==> config.mk <==
export PLATFORM = ihp-sg13g2
export DESIGN_NAME = pipemem_stage
export DESIGN_NICKNAME = d
export VERILOG_FILES = /design/src/rtl/pipemem_stage.sv
export SDC_FILE = /design/constraint.sdc
export NUM_CORES = 1
export LEC_CHECK = 0
export ABC_AREA = 1
export BUFFER_PORTS_ARGS = -buffer_cell sg13g2_buf_2
export CAP_MARGIN = 20
export CORE_MARGIN = 25
export CORE_UTILIZATION = 40
export CTS_BUF_LIST = sg13g2_buf_8
export CTS_CLUSTER_DIAMETER = 100
export CTS_CLUSTER_SIZE = 7
export DETAILED_ROUTE_END_ITERATION = 12
export GPL_ROUTABILITY_DRIVEN = 0
export PLACE_DENSITY = 0.66
export SYNTH_ARGS = -nofsm -noshare
export SYNTH_HDL_FRONTEND = slang
export SYNTH_SLANG_ARGS = --single-unit
==> constraint.sdc <==
create_clock -name clock -period 2.05 [get_ports clock]
set_input_delay 0.41 -clock clock [delete_from_list [all_inputs] [get_ports clock]]
set_output_delay 0.41 -clock clock [all_outputs]
set_load 0.01 [all_outputs]
==> src/rtl/pipemem_stage.sv <==
// -----------------------------------------------------------------------------
// pipemem_stage
//   Memory stage of the pipeline. It captures the EXE results into the EX/MEM
//   register and performs the data-memory access over a req/ready bus with
//   variable latency. It then produces the MEM/WB register used by write-back.
//   While an access is outstanding, stall_mem freezes the upstream stages.
//
// Optional feature (compile-time macro):
//   MEM_MISALIGN_TRAP_EN - if defined, a memory op with malu[1:0] != 0 issues
//                          no request. It completes on the next edge as an
//                          abort (merr=1, wwreg=0, wmo=ERR_DATA).
//                          If undefined, the low address bits are ignored and
//                          the access is word-aligned.
//
// Parameters:
//   TIMEOUT  - number of stalled cycles allowed before a pending access is
//              aborted (1..255)
//   ERR_DATA - value written to wmo for an aborted access
//
// Ports:
//   clock, resetn                   rising-edge clock, async active-low reset
//   ewreg, em2reg, ewmem            EXE control: reg write, load, store
//   ealu, eb, ern                   EXE ALU result/address, store data, dest reg
//   dmem_req, dmem_we               memory request valid, write strobe
//   dmem_addr, dmem_wdata           word address, store data
//   dmem_ready, dmem_rdata          memory completion, read data
//   stall_mem                       freeze IF/ID/EXE and hold EX/MEM
//   mwreg, mm2reg, malu, mrn        EX/MEM register (forwarding view)
//   wwreg, wm2reg, walu, wmo, wrn   MEM/WB register
//   merr                            one-cycle pulse on an aborted access
// -----------------------------------------------------------------------------
module pipemem_stage #(
  parameter int unsigned TIMEOUT  = 255,
  parameter logic [31:0] ERR_DATA = 32'hDEADBEEF
) (
  input  logic        clock,
  input  logic        resetn,
  input  logic        ewreg,
  input  logic        em2reg,
  input  logic        ewmem,
  input  logic [31:0] ealu,
  input  logic [31:0] eb,
  input  logic [4:0]  ern,
  output logic        dmem_req,
  output logic        dmem_we,
  output logic [31:0] dmem_addr,
  output logic [31:0] dmem_wdata,
  input  logic        dmem_ready,
  input  logic [31:0] dmem_rdata,
  output logic        stall_mem,
  output logic        mwreg,
  output logic        mm2reg,
  output logic [31:0] malu,
  output logic [4:0]  mrn,
  output logic        wwreg,
  output logic        wm2reg,
  output logic [31:0] walu,
  output logic [31:0] wmo,
  output logic [4:0]  wrn,
  output logic        merr
);

  typedef enum logic {
    S_IDLE = 1'b0,
    S_WAIT = 1'b1
  } state_t;

  localparam logic [7:0] TIMEOUT_C = 8'(TIMEOUT);

  state_t      state_q, state_d;
  logic [7:0]  cnt_q, cnt_d;

  // EX/MEM register
  logic        mwreg_q, mm2reg_q, mwmem_q;
  logic [31:0] malu_q, mb_q;
  logic [4:0]  mrn_q;

  // MEM/WB register
  logic        wwreg_q, wm2reg_q, merr_q;
  logic        wwreg_d, wm2reg_d, merr_d;
  logic [31:0] walu_q, wmo_q, walu_d, wmo_d;
  logic [4:0]  wrn_q, wrn_d;

  logic        mem_op_s, misalign_s, req_s, rdy_s, abort_s, stall_s;

  assign mem_op_s = mm2reg_q | mwmem_q;

`ifdef MEM_MISALIGN_TRAP_EN
  assign misalign_s = mem_op_s & (malu_q[1:0] != 2'b00);
`else
  assign misalign_s = 1'b0;
`endif

  // Both FSM states issue the request. A trapped misaligned op never does.
  assign req_s   = mem_op_s & ~misalign_s & ((state_q == S_IDLE) | (state_q == S_WAIT));
  // A ready pulse without a request is ignored.
  assign rdy_s   = dmem_ready & req_s;
  // Ready in the same cycle as the timeout wins over the abort.
  assign abort_s = misalign_s |
                   (req_s & ~dmem_ready & (state_q == S_WAIT) & (cnt_q >= TIMEOUT_C));
  assign stall_s = mem_op_s & ~rdy_s & ~abort_s;

  assign dmem_req   = req_s;
  assign dmem_we    = mwmem_q;
  assign dmem_addr  = {malu_q[31:2], 2'b00};
  assign dmem_wdata = mb_q;
  assign stall_mem  = stall_s;

  assign mwreg  = mwreg_q;
  assign mm2reg = mm2reg_q;
  assign malu   = malu_q;
  assign mrn    = mrn_q;
  assign wwreg  = wwreg_q;
  assign wm2reg = wm2reg_q;
  assign walu   = walu_q;
  assign wmo    = wmo_q;
  assign wrn    = wrn_q;
  assign merr   = merr_q;

  // Access FSM next state and wait-cycle counter
  always_comb begin
    state_d = state_q;
    cnt_d   = cnt_q;
    case (state_q)
      S_IDLE: begin
        if (req_s & ~rdy_s & ~abort_s) begin
          state_d = S_WAIT;
          cnt_d   = 8'd1;
        end else begin
          state_d = S_IDLE;
          cnt_d   = 8'd0;
        end
      end
      S_WAIT: begin
        // ~req_s cannot happen while waiting; leave WAIT safely if it does.
        if (rdy_s | abort_s | ~req_s) begin
          state_d = S_IDLE;
          cnt_d   = 8'd0;
        end else if (cnt_q == 8'hFF) begin
          state_d = S_WAIT;
          cnt_d   = cnt_q;
        end else begin
          state_d = S_WAIT;
          cnt_d   = cnt_q + 8'd1;
        end
      end
      default: begin
        state_d = S_IDLE;
        cnt_d   = 8'd0;
      end
    endcase
  end

  // MEM/WB next value: bubble while stalled, error record on abort
  always_comb begin
    wwreg_d  = wwreg_q;
    wm2reg_d = wm2reg_q;
    walu_d   = walu_q;
    wmo_d    = wmo_q;
    wrn_d    = wrn_q;
    merr_d   = abort_s;
    if (stall_s) begin
      wwreg_d  = 1'b0;
      wm2reg_d = 1'b0;
    end else if (abort_s) begin
      wwreg_d  = 1'b0;
      wm2reg_d = mm2reg_q;
      walu_d   = malu_q;
      wmo_d    = ERR_DATA;
      wrn_d    = mrn_q;
    end else begin
      wwreg_d  = mwreg_q;
      wm2reg_d = mm2reg_q;
      walu_d   = malu_q;
      wmo_d    = (mm2reg_q & ~mwmem_q) ? dmem_rdata : 32'h0000_0000;
      wrn_d    = mrn_q;
    end
  end

  // FSM state and counter registers
  always_ff @(posedge clock or negedge resetn) begin
    if (!resetn) begin
      state_q <= S_IDLE;
      cnt_q   <= 8'd0;
    end else begin
      state_q <= state_d;
      cnt_q   <= cnt_d;
    end
  end

  // EX/MEM register: holds while the access stalls
  always_ff @(posedge clock or negedge resetn) begin
    if (!resetn) begin
      mwreg_q  <= 1'b0;
      mm2reg_q <= 1'b0;
      mwmem_q  <= 1'b0;
      malu_q   <= 32'h0000_0000;
      mb_q     <= 32'h0000_0000;
      mrn_q    <= 5'd0;
    end else if (!stall_s) begin
      mwreg_q  <= ewreg;
      mm2reg_q <= em2reg;
      mwmem_q  <= ewmem;
      malu_q   <= ealu;
      mb_q     <= eb;
      mrn_q    <= ern;
    end else begin
      mwreg_q  <= mwreg_q;
      mm2reg_q <= mm2reg_q;
      mwmem_q  <= mwmem_q;
      malu_q   <= malu_q;
      mb_q     <= mb_q;
      mrn_q    <= mrn_q;
    end
  end

  // MEM/WB register and error pulse
  always_ff @(posedge clock or negedge resetn) begin
    if (!resetn) begin
      wwreg_q  <= 1'b0;
      wm2reg_q <= 1'b0;
      walu_q   <= 32'h0000_0000;
      wmo_q    <= 32'h0000_0000;
      wrn_q    <= 5'd0;
      merr_q   <= 1'b0;
    end else begin
      wwreg_q  <= wwreg_d;
      wm2reg_q <= wm2reg_d;
      walu_q   <= walu_d;
      wmo_q    <= wmo_d;
      wrn_q    <= wrn_d;
      merr_q   <= merr_d;
    end
  end

endmodule

### Word level (Yosys, flattened, before mapping)

Cells that the tools add are included.

* add/subtract/negate cells: 1
* magnitude comparators: 1
* eq/ne operators: 2
* multiplexer cells: 12
* bitwise operators: 16

Operators by type and width (number)
* $mux 32: 2
* $mux 8: 2
* $pmux 8 s2: 1
* $add 8x1->8 const B: 1
* $eq 8x8->1 const B: 1
* $ge 8x8->1 const B: 1
* $and 1x1->1: 7
* $mux 1: 6
* $not 1->1: 6
* $ne 3x3->1 const B: 1
* $or 1x1->1: 3
* $pmux 1 s2: 1

* bits in registers: 153
* bits of input ports: 107
* output and inout port bits: 178
* word-level logic and storage cells: 46

### Depth between registers and ports, before layout

Gate-level depths: netlist of the first run.

* depth in word-level cells: 8
* depth in mapped cells: 12
* mapped depth without buffers: 8

### Least setup slack after synthesis of the first run

Ideal clock, no wire load.

* path type: input to output
* start point: input port dmem_ready
* end point: output port stall_mem
* arrival time: 1.100 ns
* required time: 1.640 ns
* slack: 0.540 ns
* cell stages on the path: 9
* buffers on the path: 3
* cells stage by stage: nor2_1 buf_2 nand2_1 inv_1 nand3_1 buf_2 nand2_2 buf_8 inv_1

* cells in the longest elaborated chain, start to end: 6
* elaborated cells on any way between the ends: 9
* those cells by class: bitwise: 9

Ends and longest elaborated chain
* start, declared: line 48 `input logic dmem_ready,`
* $not 1->1: line 100 `(req_s & ~dmem_ready & (state_q == S_WAIT) & (cnt_q >= TIMEOUT_C));`
* $and 1x1->1 (3 in a row): line 100
* $not 1->1: line 101 `assign stall_s = mem_op_s & ~rdy_s & ~abort_s;`
* $and 1x1->1 (*): line 101
* end, declared: line 50 `output logic stall_mem,`

Every way passes the cells marked *; elsewhere a longest branch is shown, timed or not.

### Final worst setup path of the first run

* start point: register cnt_q[0]
* end point: output port stall_mem

* cells in the longest elaborated chain, start to end: 4

Ends and longest elaborated chain
* start, declared: line 71 `logic [7:0] cnt_q, cnt_d;`
* start signal, assigned: line 187 `cnt_q <= cnt_d;`
* $ge 8x8->1: line 100
* $and 1x1->1: line 100
* $not 1->1: line 101
* $and 1x1->1: line 101

Every way passes these cells.

==> results of run 1 <==
where the power goes:
group,internal [W],switching (W),total [W]
sequential,0.00455,0.000177,0.00472
clock,0.00176,0.000891,0.00265
combinational,0.000475,0.000602,0.00108
total,0.00678,0.00167,0.00845
final timing paths:
kind	from	slack (ns)	end	depth (start not counted)
max	cnt_q[0]	0.21	stall_mem	8
min	ewmem	0.27	dmem_we	3
max reg2reg	cnt_q[0]	0.38	dmem_wdata[16]	11
min reg2reg	state_q	0.28	cnt_q[0]	1
max in group asynchronous	resetn	1.10	walu[30]	4
min in group asynchronous	resetn	0.36	walu[19]	1
worst max-delay path: cells and delay by family (launching register included):
kind	cells	cell delay, ns
buffers and inverters	2	0.19
and+or+nand+nor	6	0.74
DFF	1	0.20
layout make-up:
class | instances | area (µm²) | share of cell area, %
clock inverters | 7 | 38.1 | 0.243
inverters | 21 | 114 | 0.730
flip-flops and latches | 153 | 7500 | 47.9
multi-input cells | 438 | 3530 | 22.5
tie cells | 2 | 14.5 | 0.0927
repair buffers | 384 | 3310 | 21.1
clock buffers | 49 | 1160 | 7.38
registers in the layout, indices dropped and copies added (netlist names):
name,flops
dmem_wdata,32
state_q,1
dmem_we,1
wm2reg,1
wmo,32
mm2reg,1
wwreg,1
walu,32
mrn,5
malu,32
merr,1
wrn,5
mwreg,1
cnt_q,8
cells in the final DEF (no fill, tap or decap):
cell type    n
tielo        2
a21oi_1      2
buf_2      285
inv_1       28
dfrbpq_1   153
nand2_2      2
nor2b_1      3
nand2b_1     1
buf_8       49
nor2b_2      1
buf_1       98
o21ai_1     19
buf_4        1
a22oi_1     15
nor3_1       6
nand2_1    260
nand3_1    119
nor2_1       9
nor3_2       1
cells by family after synthesis:
kind of cell	after synthesis	share of synthesized area, %
simple gates	402	26.6
flops	153	62.9
buf+inv	101	7.45
compound gates	36	2.96
other cells	1	0.0609
metrics by stage:
step,cell area (µm²),hold slack (ns),total power [W]
floorplan,11900,0.247,0.00522
global placement,14500,0.281,0.00583
detailed placement,14500,0.282,0.00585
CTS,15700,0.248,0.00851
global route,15700,0.242,0.00877
finish,15700,0.270,0.00845
layer usage:
metal / vias to the layer above / routed length, µm / GRT usage, %
Metal3: 36 / 13400 / 12.7
Metal5: - / 0 / 0
Metal2: 2542 / 16700 / 19.8
Metal1: 3057 / - / -
Metal4: 0 / 224 / 0
==> impl_results.md, run 1 <==
- Post-Place Cells: 998
- Hold buffer count at cts: 0
- YS warnings: 1
- Well Taps: 0
- Crit path cell chain: nand2_2 -> nor3_2 -> nand3_1 -> nor2b_2 -> nand3_1 -> nand2_2 -> inv_1 -> buf_2
- Post-Layout Cell Count: 1054
- Post-synthesis register bit count: 153
- Post-synth top area share: approximately 63%
- Critical Path RT: 1.64 ns
- Syn Std Cell Area: 0.0119 mm²
- Residual DRC: 0
- CTS max path bufs: 3
- Vias: 5635
- # setup viols final: 0
- DRT iter0 DRCs: about 250
- Mean post-synth cell area: 17.2 µm²
- Vias in the first global route: about 6000
- Largest net degree at the start of global routing: 17
- Pwr per Cell Area: 540 mW/mm²
- Global route overflow: 0
- Global-route wire length before repair: 43600 µm
- Min-delay worst type: in -> reg
- Worst-Margin Slew: around 0.4 ns
- Arrival @ worst endpoint: between 1 and 1.5 ns
- Cells after Synth: 693
- Worst IR drop on VDD: 7.58 mV
- Slack of the critical path: 0.212 ns
- GRT Total Usage: under 10%
- Fin crit share: 89.7%
- Layout cell share with drive strength beyond 1: between 30% and 40%
- Max-fanout violation count: 1
- Finished Core Util: 53.6%
- Skew final: 0.00515 ns
- CP max stage delay: 0.20 ns
- FMAX: about 0.54 GHz
- Failing checks: fanout limit
- Chip Height: 223 µm
- Crit Path Max Fanout: 8
- Final ANT Viol Nets: 0
- Detailed Place HPWL: roughly 25000 µm
- Diode count: 0
- Tmin final: 1.84 ns
- Setup Buffers After CTS: 0
- Max_cap viols: 0
- Wire length after detailed routing: 30300 µm
- Syn-to-layout area delta: 31.4%
- Antenna violations before repair: 0
- FP Rows: 45
- Seq/Total Area, Yosys: a little over three fifths
- LEAKAGE: 954 nW
- CP Launch Type: register
- Top FF cell, synth: dfrbpq_1
- I/O pins: 285
- Pins Over Slew Limit: 0
- Die area: 0.0496 mm²
- Top-count cell post-synth: nand2_1
- Synth unique cells: 19
- Root Driver: buf_8
- Num Clock Sinks: 153
- Top cell type by total area after synthesis: dfrbpq_1
- H-tree Lvls: 5
- Nets@finish: 1156
- Unrepaired setup endpoints after global routing: false
- Final TNS setup: 0 ns
- Fill cells: 1643
- DR WL/cell: 28.7 µm
- Slew headroom: 84.0%
- Vias per cell: 5.35
- Outcome: finished, violations left
- Post_cts resized: 0
- Initial Utilization: 40.8%
- Core area: 0.0292 mm²
- Post-synth top cells: 260 x nand2_1, 153 x dfrbpq_1, 119 x nand3_1, 57 x buf_1, 21 x inv_1
- Setup CP Type: reg -> out
- Ranking of synthesized cells by area: dfrbpq_1 63%, nand2_1 16%, nand3_1 9.1%
- Setup WS pre-CTS: around 0.20 ns
- Slowest CP cell: dfrbpq_1
- First-pass DRT Iterations: 4
- CTS tree: done
- Port Buffers: between 200 and 300
- Fin. Hold Viols: 0
- Clock-pin slew on the worst setup and hold paths: 0.02 ns
- CTS buffer count: 49
- Die W: 223 µm
- Crit end category: output port
- Worst-Skew Late Latency: 0.30 ns
(Power assumes the default switching activity.)
==> run 2: changes to the inputs <==
==> constraint.sdc (replaced) <==
create_clock -name clock -period 2.05 [get_ports clock]
set_input_delay 0.205 -clock clock [delete_from_list [all_inputs] [get_ports clock]]
set_output_delay 0.205 -clock clock [all_outputs]
set_load 0.01 [all_outputs]
==> run 2 against run 1 <==
The flow still finishes with violations (fanout limit); critical path depth grew 3; final area is essentially flat; non-clock buffer count shrank 3; fmax grew 9.6%; via count grew 0.14%; clock power is essentially flat; sequential power is essentially flat; die area is the same; critical endpoint is now dmem_wdata[29]; largest power group unchanged; highest routed layer is now Metal5.
==> impl_results.md, run 2 (synthesized netlist as in run 1, its figures left out) <==
- Crit Path Max Fanout: 8
- Num Clock Sinks: 153
- GRT Total Usage: under 10%
- Syn-to-layout area delta: 31.3%
- # setup viols final: 0
- Worst-Margin Slew: 0.274 ns
- Slowest CP cell: dfrbpq_1
- Final ANT Viol Nets: 0
- Highest-count cells in the layout ignoring fill and taps: 282 x buf_2, 260 x nand2_1, 153 x dfrbpq_1, 119 x nand3_1, 97 x buf_1
- LEAKAGE: 946 nW
- DR top layer: Metal5
- CTS tree: done
- FMAX: 0.596 GHz
- Top delay family on crit path: simple AND/OR/NAND/NOR gates
- Pwr per Cell Area: 540 mW/mm²
- Most common cell after layout, fill and taps aside: buf_2
- Outcome: finished, violations left
- Critical Path RT: 2.23 ns
- Fin crit share: between 80 and 90%
- Clock-pin slew on the worst setup and hold paths: 0.03 ns
- Area of the multi-input gates: 0.00353 mm²
- Post_cts resized: 0
- Tot Pwr: 0.00846 W
- Die area: 0.0496 mm²
- Max_cap viols: 0
- Vias in the first global route: 5988
- R2R setup slack: around 0.37 ns
- Root Driver: buf_8
- DR WL/cell: around 29 µm
- Unrepaired setup endpoints after global routing: false
- Diode count: 0
- Initial Utilization: 40.8%
- Die W: 223 µm
- Min-delay worst type: in -> reg
- Most used cell, CP: buf_1
- Register area: about 0.0075 mm²
- Crit end category: register
- Nets@finish: 1153
- CP Buf/Inv Count: 4
- Post-Layout Cell Count: 1051
- Setup Buffers After CTS: 0
- Residual DRC: 0
- Worst IR drop on VDD: 7.69 mV
- Hold buffer count at cts: 0
- Pins Over Slew Limit: 0
- Antenna violations before repair: 0
- CTS max path bufs: 3
- Tmin final: about 1.7 ns
- CTS buffer count: 49
- Skew final: 0.00449 ns
- Chip Height: 223 µm
- Max-fanout violation count: 1
- Layout cell share with drive strength beyond 1: 32.1%
- CP Launch Type: register
- First-pass DRT Iterations: 4
- Routed wl Metal3: 13500 µm
- DRT iter0 DRCs: about 240
- FP Rows: 45
- CP max stage delay: 0.20 ns
- Wire length after detailed routing: roughly 30000 µm
- Largest net degree at the start of global routing: 17
- Vias: 5643
- Final TNS setup: 0 ns
- Post-Place Cells: between 900 and 1000
- H-tree Lvls: 5
- Failing checks: fanout limit
- Global route overflow: 0
- Setup CP Type: reg -> reg
- Well Taps: 0
- Arrival @ worst endpoint: about 1.9 ns
- Detailed Place HPWL: 24800 µm
- Global-route wire length before repair: 44100 µm
- WL Metal4: 408 µm
- Fin. Hold Viols: 0
- Metal2 WL: 16600 µm
- Fill cells: 1685
- Port Buffers: 282
- I/O pins: between 200 and 300
- Crit path cell chain: nand2_2 -> nor3_2 -> nand3_1 -> nor2b_2 -> nand3_1 -> buf_1 -> buf_1 -> buf_1 -> buf_1 -> nand3_1 -> nand2_1
- Slew headroom: 89.1%
- Core area: 0.0292 mm²
- Worst-Skew Late Latency: about 0.3 ns
- Vias per cell: 5.37
[run 2: cell types whose count changed in the layout (fill, tap and decap cells not counted), sizes merged]
cell	change
buf	-3
[run 2: final timing paths]
check                           startpoint              to  depth (start not counted)
min in group asynchronous           resetn        walu[30]                          2
worst max-delay path              cnt_q[0]  dmem_wdata[29]                         11
worst max register to register    cnt_q[0]  dmem_wdata[29]                         11
worst min register to register       mwreg           wwreg                          1
max in group asynchronous           resetn         walu[6]                          4
worst min-delay path                ern[2]          mrn[2]                          3
[run 2: worst register-to-register path: cells and delay by family, from the launching register on]
kind	cells	stage delay (ns)
flip-flops	1	0.20
AND/OR/NAND/NOR	7	0.71
buffers and inverters	4	0.65
[run 2: power by group]
part,switching (W),internal [W]
sequential,0.000180,0.00455
clock,0.000897,0.00176
combinational,0.000600,0.000476
total,0.00168,0.00678
[run 2: layer usage]
layer | vias to the layer above | global-route usage, %
Metal5 | - | 0
Metal4 | 2 | 0
Metal3 | 50 | 13.0
Metal2 | 2550 | 19.7
Metal1 | 3041 | -
[run 2: final cells by class]
cell class | count | area share [%]
clock inverters | 7 | 0.244
flip-flops and latches | 153 | 47.9
inverters | 21 | 0.731
clock buffers | 49 | 7.39
multi-input cells | 438 | 22.5
repair buffers | 381 | 21.1
tie cells | 2 | 0.0928
[run 2: stage by stage]
stage / hold WS (ns) / worst slack, ns / area (µm²) / utilization [%]
6_report: 0.0665 / 0.372 / 15600 / 53.5
5_1_grt: 0.0338 / 0.180 / 15600 / 53.5
4_1_cts: 0.0413 / 0.363 / 15600 / 53.5
3_5_place_dp: 0.286 / 0.380 / 14500 / 49.4
3_3_place_gp: 0.279 / 0.468 / 14500 / 49.4
2_1_floorplan: 0.247 / 0.883 / 11900 / -
==> run 3: changes to the inputs <==
==> constraint.sdc (replaced) <==
create_clock -name clock -period 1.58 [get_ports clock]
set_input_delay 0.158 -clock clock [delete_from_list [all_inputs] [get_ports clock]]
set_output_delay 0.158 -clock clock [all_outputs]
set_load 0.01 [all_outputs]
==> run 3 against run 2 <==
The flow still finishes with violations (fanout limit); cell count rose by 3.5%; utilization rose by 1.9 points; die area did not move; via count rose by 1.6%; clock power rose by 31%; count of clock-buffer cells in the layout did not move; sequential cell count did not move; first-iteration DRC count fell by 16%; critical endpoint is now stall_mem; largest cell class unchanged; largest power group unchanged.
==> impl_results.md, run 3 (synthesized netlist as in run 1, its figures left out) <==
- Detailed Place HPWL: between 20000 and 25000 µm
- Failing checks: fanout limit
- CTS tree: done
- Crit end category: output port
- Antenna violations before repair: 0
- Slack of the critical path: about 0.09 ns
- CTS max path bufs: 3
- Clock-pin slew on the worst setup and hold paths: 0.03 ns
- Pins Over Slew Limit: 0
- Min-delay worst type: in -> reg
- H-tree Lvls: 5
- Most common cell after layout, fill and taps aside: buf_2
- Slew headroom: between 80% and 90%
- Post-Place Cells: between 1000 and 1500
- Global-route wire length before repair: 45100 µm
- Initial Utilization: approximately two fifths
- Finished Core Util: about 55%
- Metal2 global-route usage: 20.3%
- Setup WS pre-CTS: 0.0809 ns
- Hold Path Sink: malu[29]
- Hold wc startpoint: ealu[29]
- Vias per cell: around 5.3
- Pwr per Cell Area: 682 mW/mm²
- CP Launch Type: register
- DR WL/cell: 28.5 µm
- R2R setup slack: 0.10 ns
- Chip Height: 223 µm
- Port Buffers: about 280
- Syn-to-layout area delta: 36.0%
- Skew final: about 0.0073 ns
- Max_cap viols: 0
- Num Clock Sinks: 153
- Layer with the highest usage: Metal2
- Critical Path RT: between 1 and 1.5 ns
- Nets@finish: 1190
- Reg-to-Reg End: walu[12]
- Post-DP Area: 0.0145 mm²
- Arrival @ worst endpoint: 1.33 ns
- Hold Path Cell Cnt: 3
- Max-fanout violation count: 1
- Core area: 0.0292 mm²
- Metal3 global-route usage: 13.3%
- Tmin final: around 1.5 ns
- Diode count: 0
- Largest net degree at the start of global routing: 17
- Global route overflow: 0
- CTS buffer count: 49
- Post-Layout Cell Count: 1088
- Vias in the first global route: slightly above 6000
- First-pass DRT Iterations: 4
- Wire length after detailed routing: around 31000 µm
- # setup viols final: 0
- Vias: 5735
- Path depth of the worst reg2reg path: 10
- FMAX: between 0.6 and 0.7 GHz
- Root Driver: buf_8
- Fin crit share: a little over nine tenths
- Layout cell share with drive strength beyond 1: 33.6%
- Tot Pwr: 0.0111 W
- Highest-count cells in the layout ignoring fill and taps: 307 x buf_2, 260 x nand2_1, 152 x dfrbpq_1, 119 x nand3_1, 84 x buf_1
- Worst IR drop on VDD: a little over 30 mV
- Final Cell Area: ~0.016 mm²
- Critical path origin: cnt_q[0]
- Fin. Hold Viols: 0
- Well Taps: 0
- Die W: 223 µm
- Worst-Skew Late Latency: 0.30 ns
- Worst-Margin Slew: 0.406 ns
- Grt Metal4 use: 0%
- Crit Path Max Fanout: 6
- I/O pins: 285
- Setup CP Type: reg -> out
- Outcome: finished, violations left
- Reg2reg start: cnt_q[0]
- Final ANT Viol Nets: 0
- Residual DRC: 0
- GRT Total Usage: 8.21%
- DRT iter0 DRCs: 200
- Unrepaired setup endpoints after global routing: true
- LEAKAGE: 920 nW
- FP Rows: 45
- Die area: 0.0496 mm²
==> run 3: metal layers <==
| metal | wire [µm] | part of all wire (%) |
|---|---|---|
| Metal3 | 13700 | 44 |
| Metal5 | 0 | 0 |
| Metal4 | 159 | 0.51 |
| Metal2 | 17200 | 55 |
==> run 3: worst max-delay path, stage by stage, from the launching register on <==
cell and delay, ns:
dfrbpq_2 0.19, nand2_2 0.07, nor3_2 0.13, nand3_1 0.14, nor2b_2 0.09, nand3_1 0.13, nand2_2 0.07, buf_8 0.09
inv_2 0.04, buf_2 0.09
==> run 3: power breakdown <==
part	internal [W]	total (W)	switching, W
clock	0.00228	0.00346	0.00118
combinational	0.000669	0.00147	0.000798
sequential	0.00590	0.00613	0.000227
total	0.00885	0.0111	0.00220
==> run 3: final cells by class <==
cell class | instances | area (µm²)
clock buffer | 49 | 1160
clock inverter | 7 | 38.1
fill | 1660 | 13000
inverter | 21 | 116
multi-input combinational | 438 | 3530
sequential | 153 | 7500
tie | 2 | 14.5
timing repair buffer | 418 | 3860
==> run 3: metrics by stage <==
step,hold WS (ns),TNS [ns]
3_5_place_dp,0.266,0
4_1_cts,0.000299,-0.00851
6_report,0.0228,0
3_3_place_gp,0.271,0
5_1_grt,0.000547,-0.0232
2_1_floorplan,0.247,0
==> run 3: worst max-delay path by stage <==
stage	slack [ns]	to	cells past startpoint
final	0.09	stall_mem	9
after global routing	-0.02	stall_mem	9
after CTS	-0.009	stall_mem	9
after detailed placement	0.08	walu[15]	10
after global placement	0.12	malu[21]	10
after floorplan	0.41	walu[14]	12
==> run 3: timing repair <==
item / CTS / global route
gates resized for setup: 1 / 19
setup buffers: 1 / 5
hold buffers: 17 / 6
pin swaps: 0 / 3
endpoints found under the setup margin: 1 / 93
endpoints found under the hold margin: 17 / 6
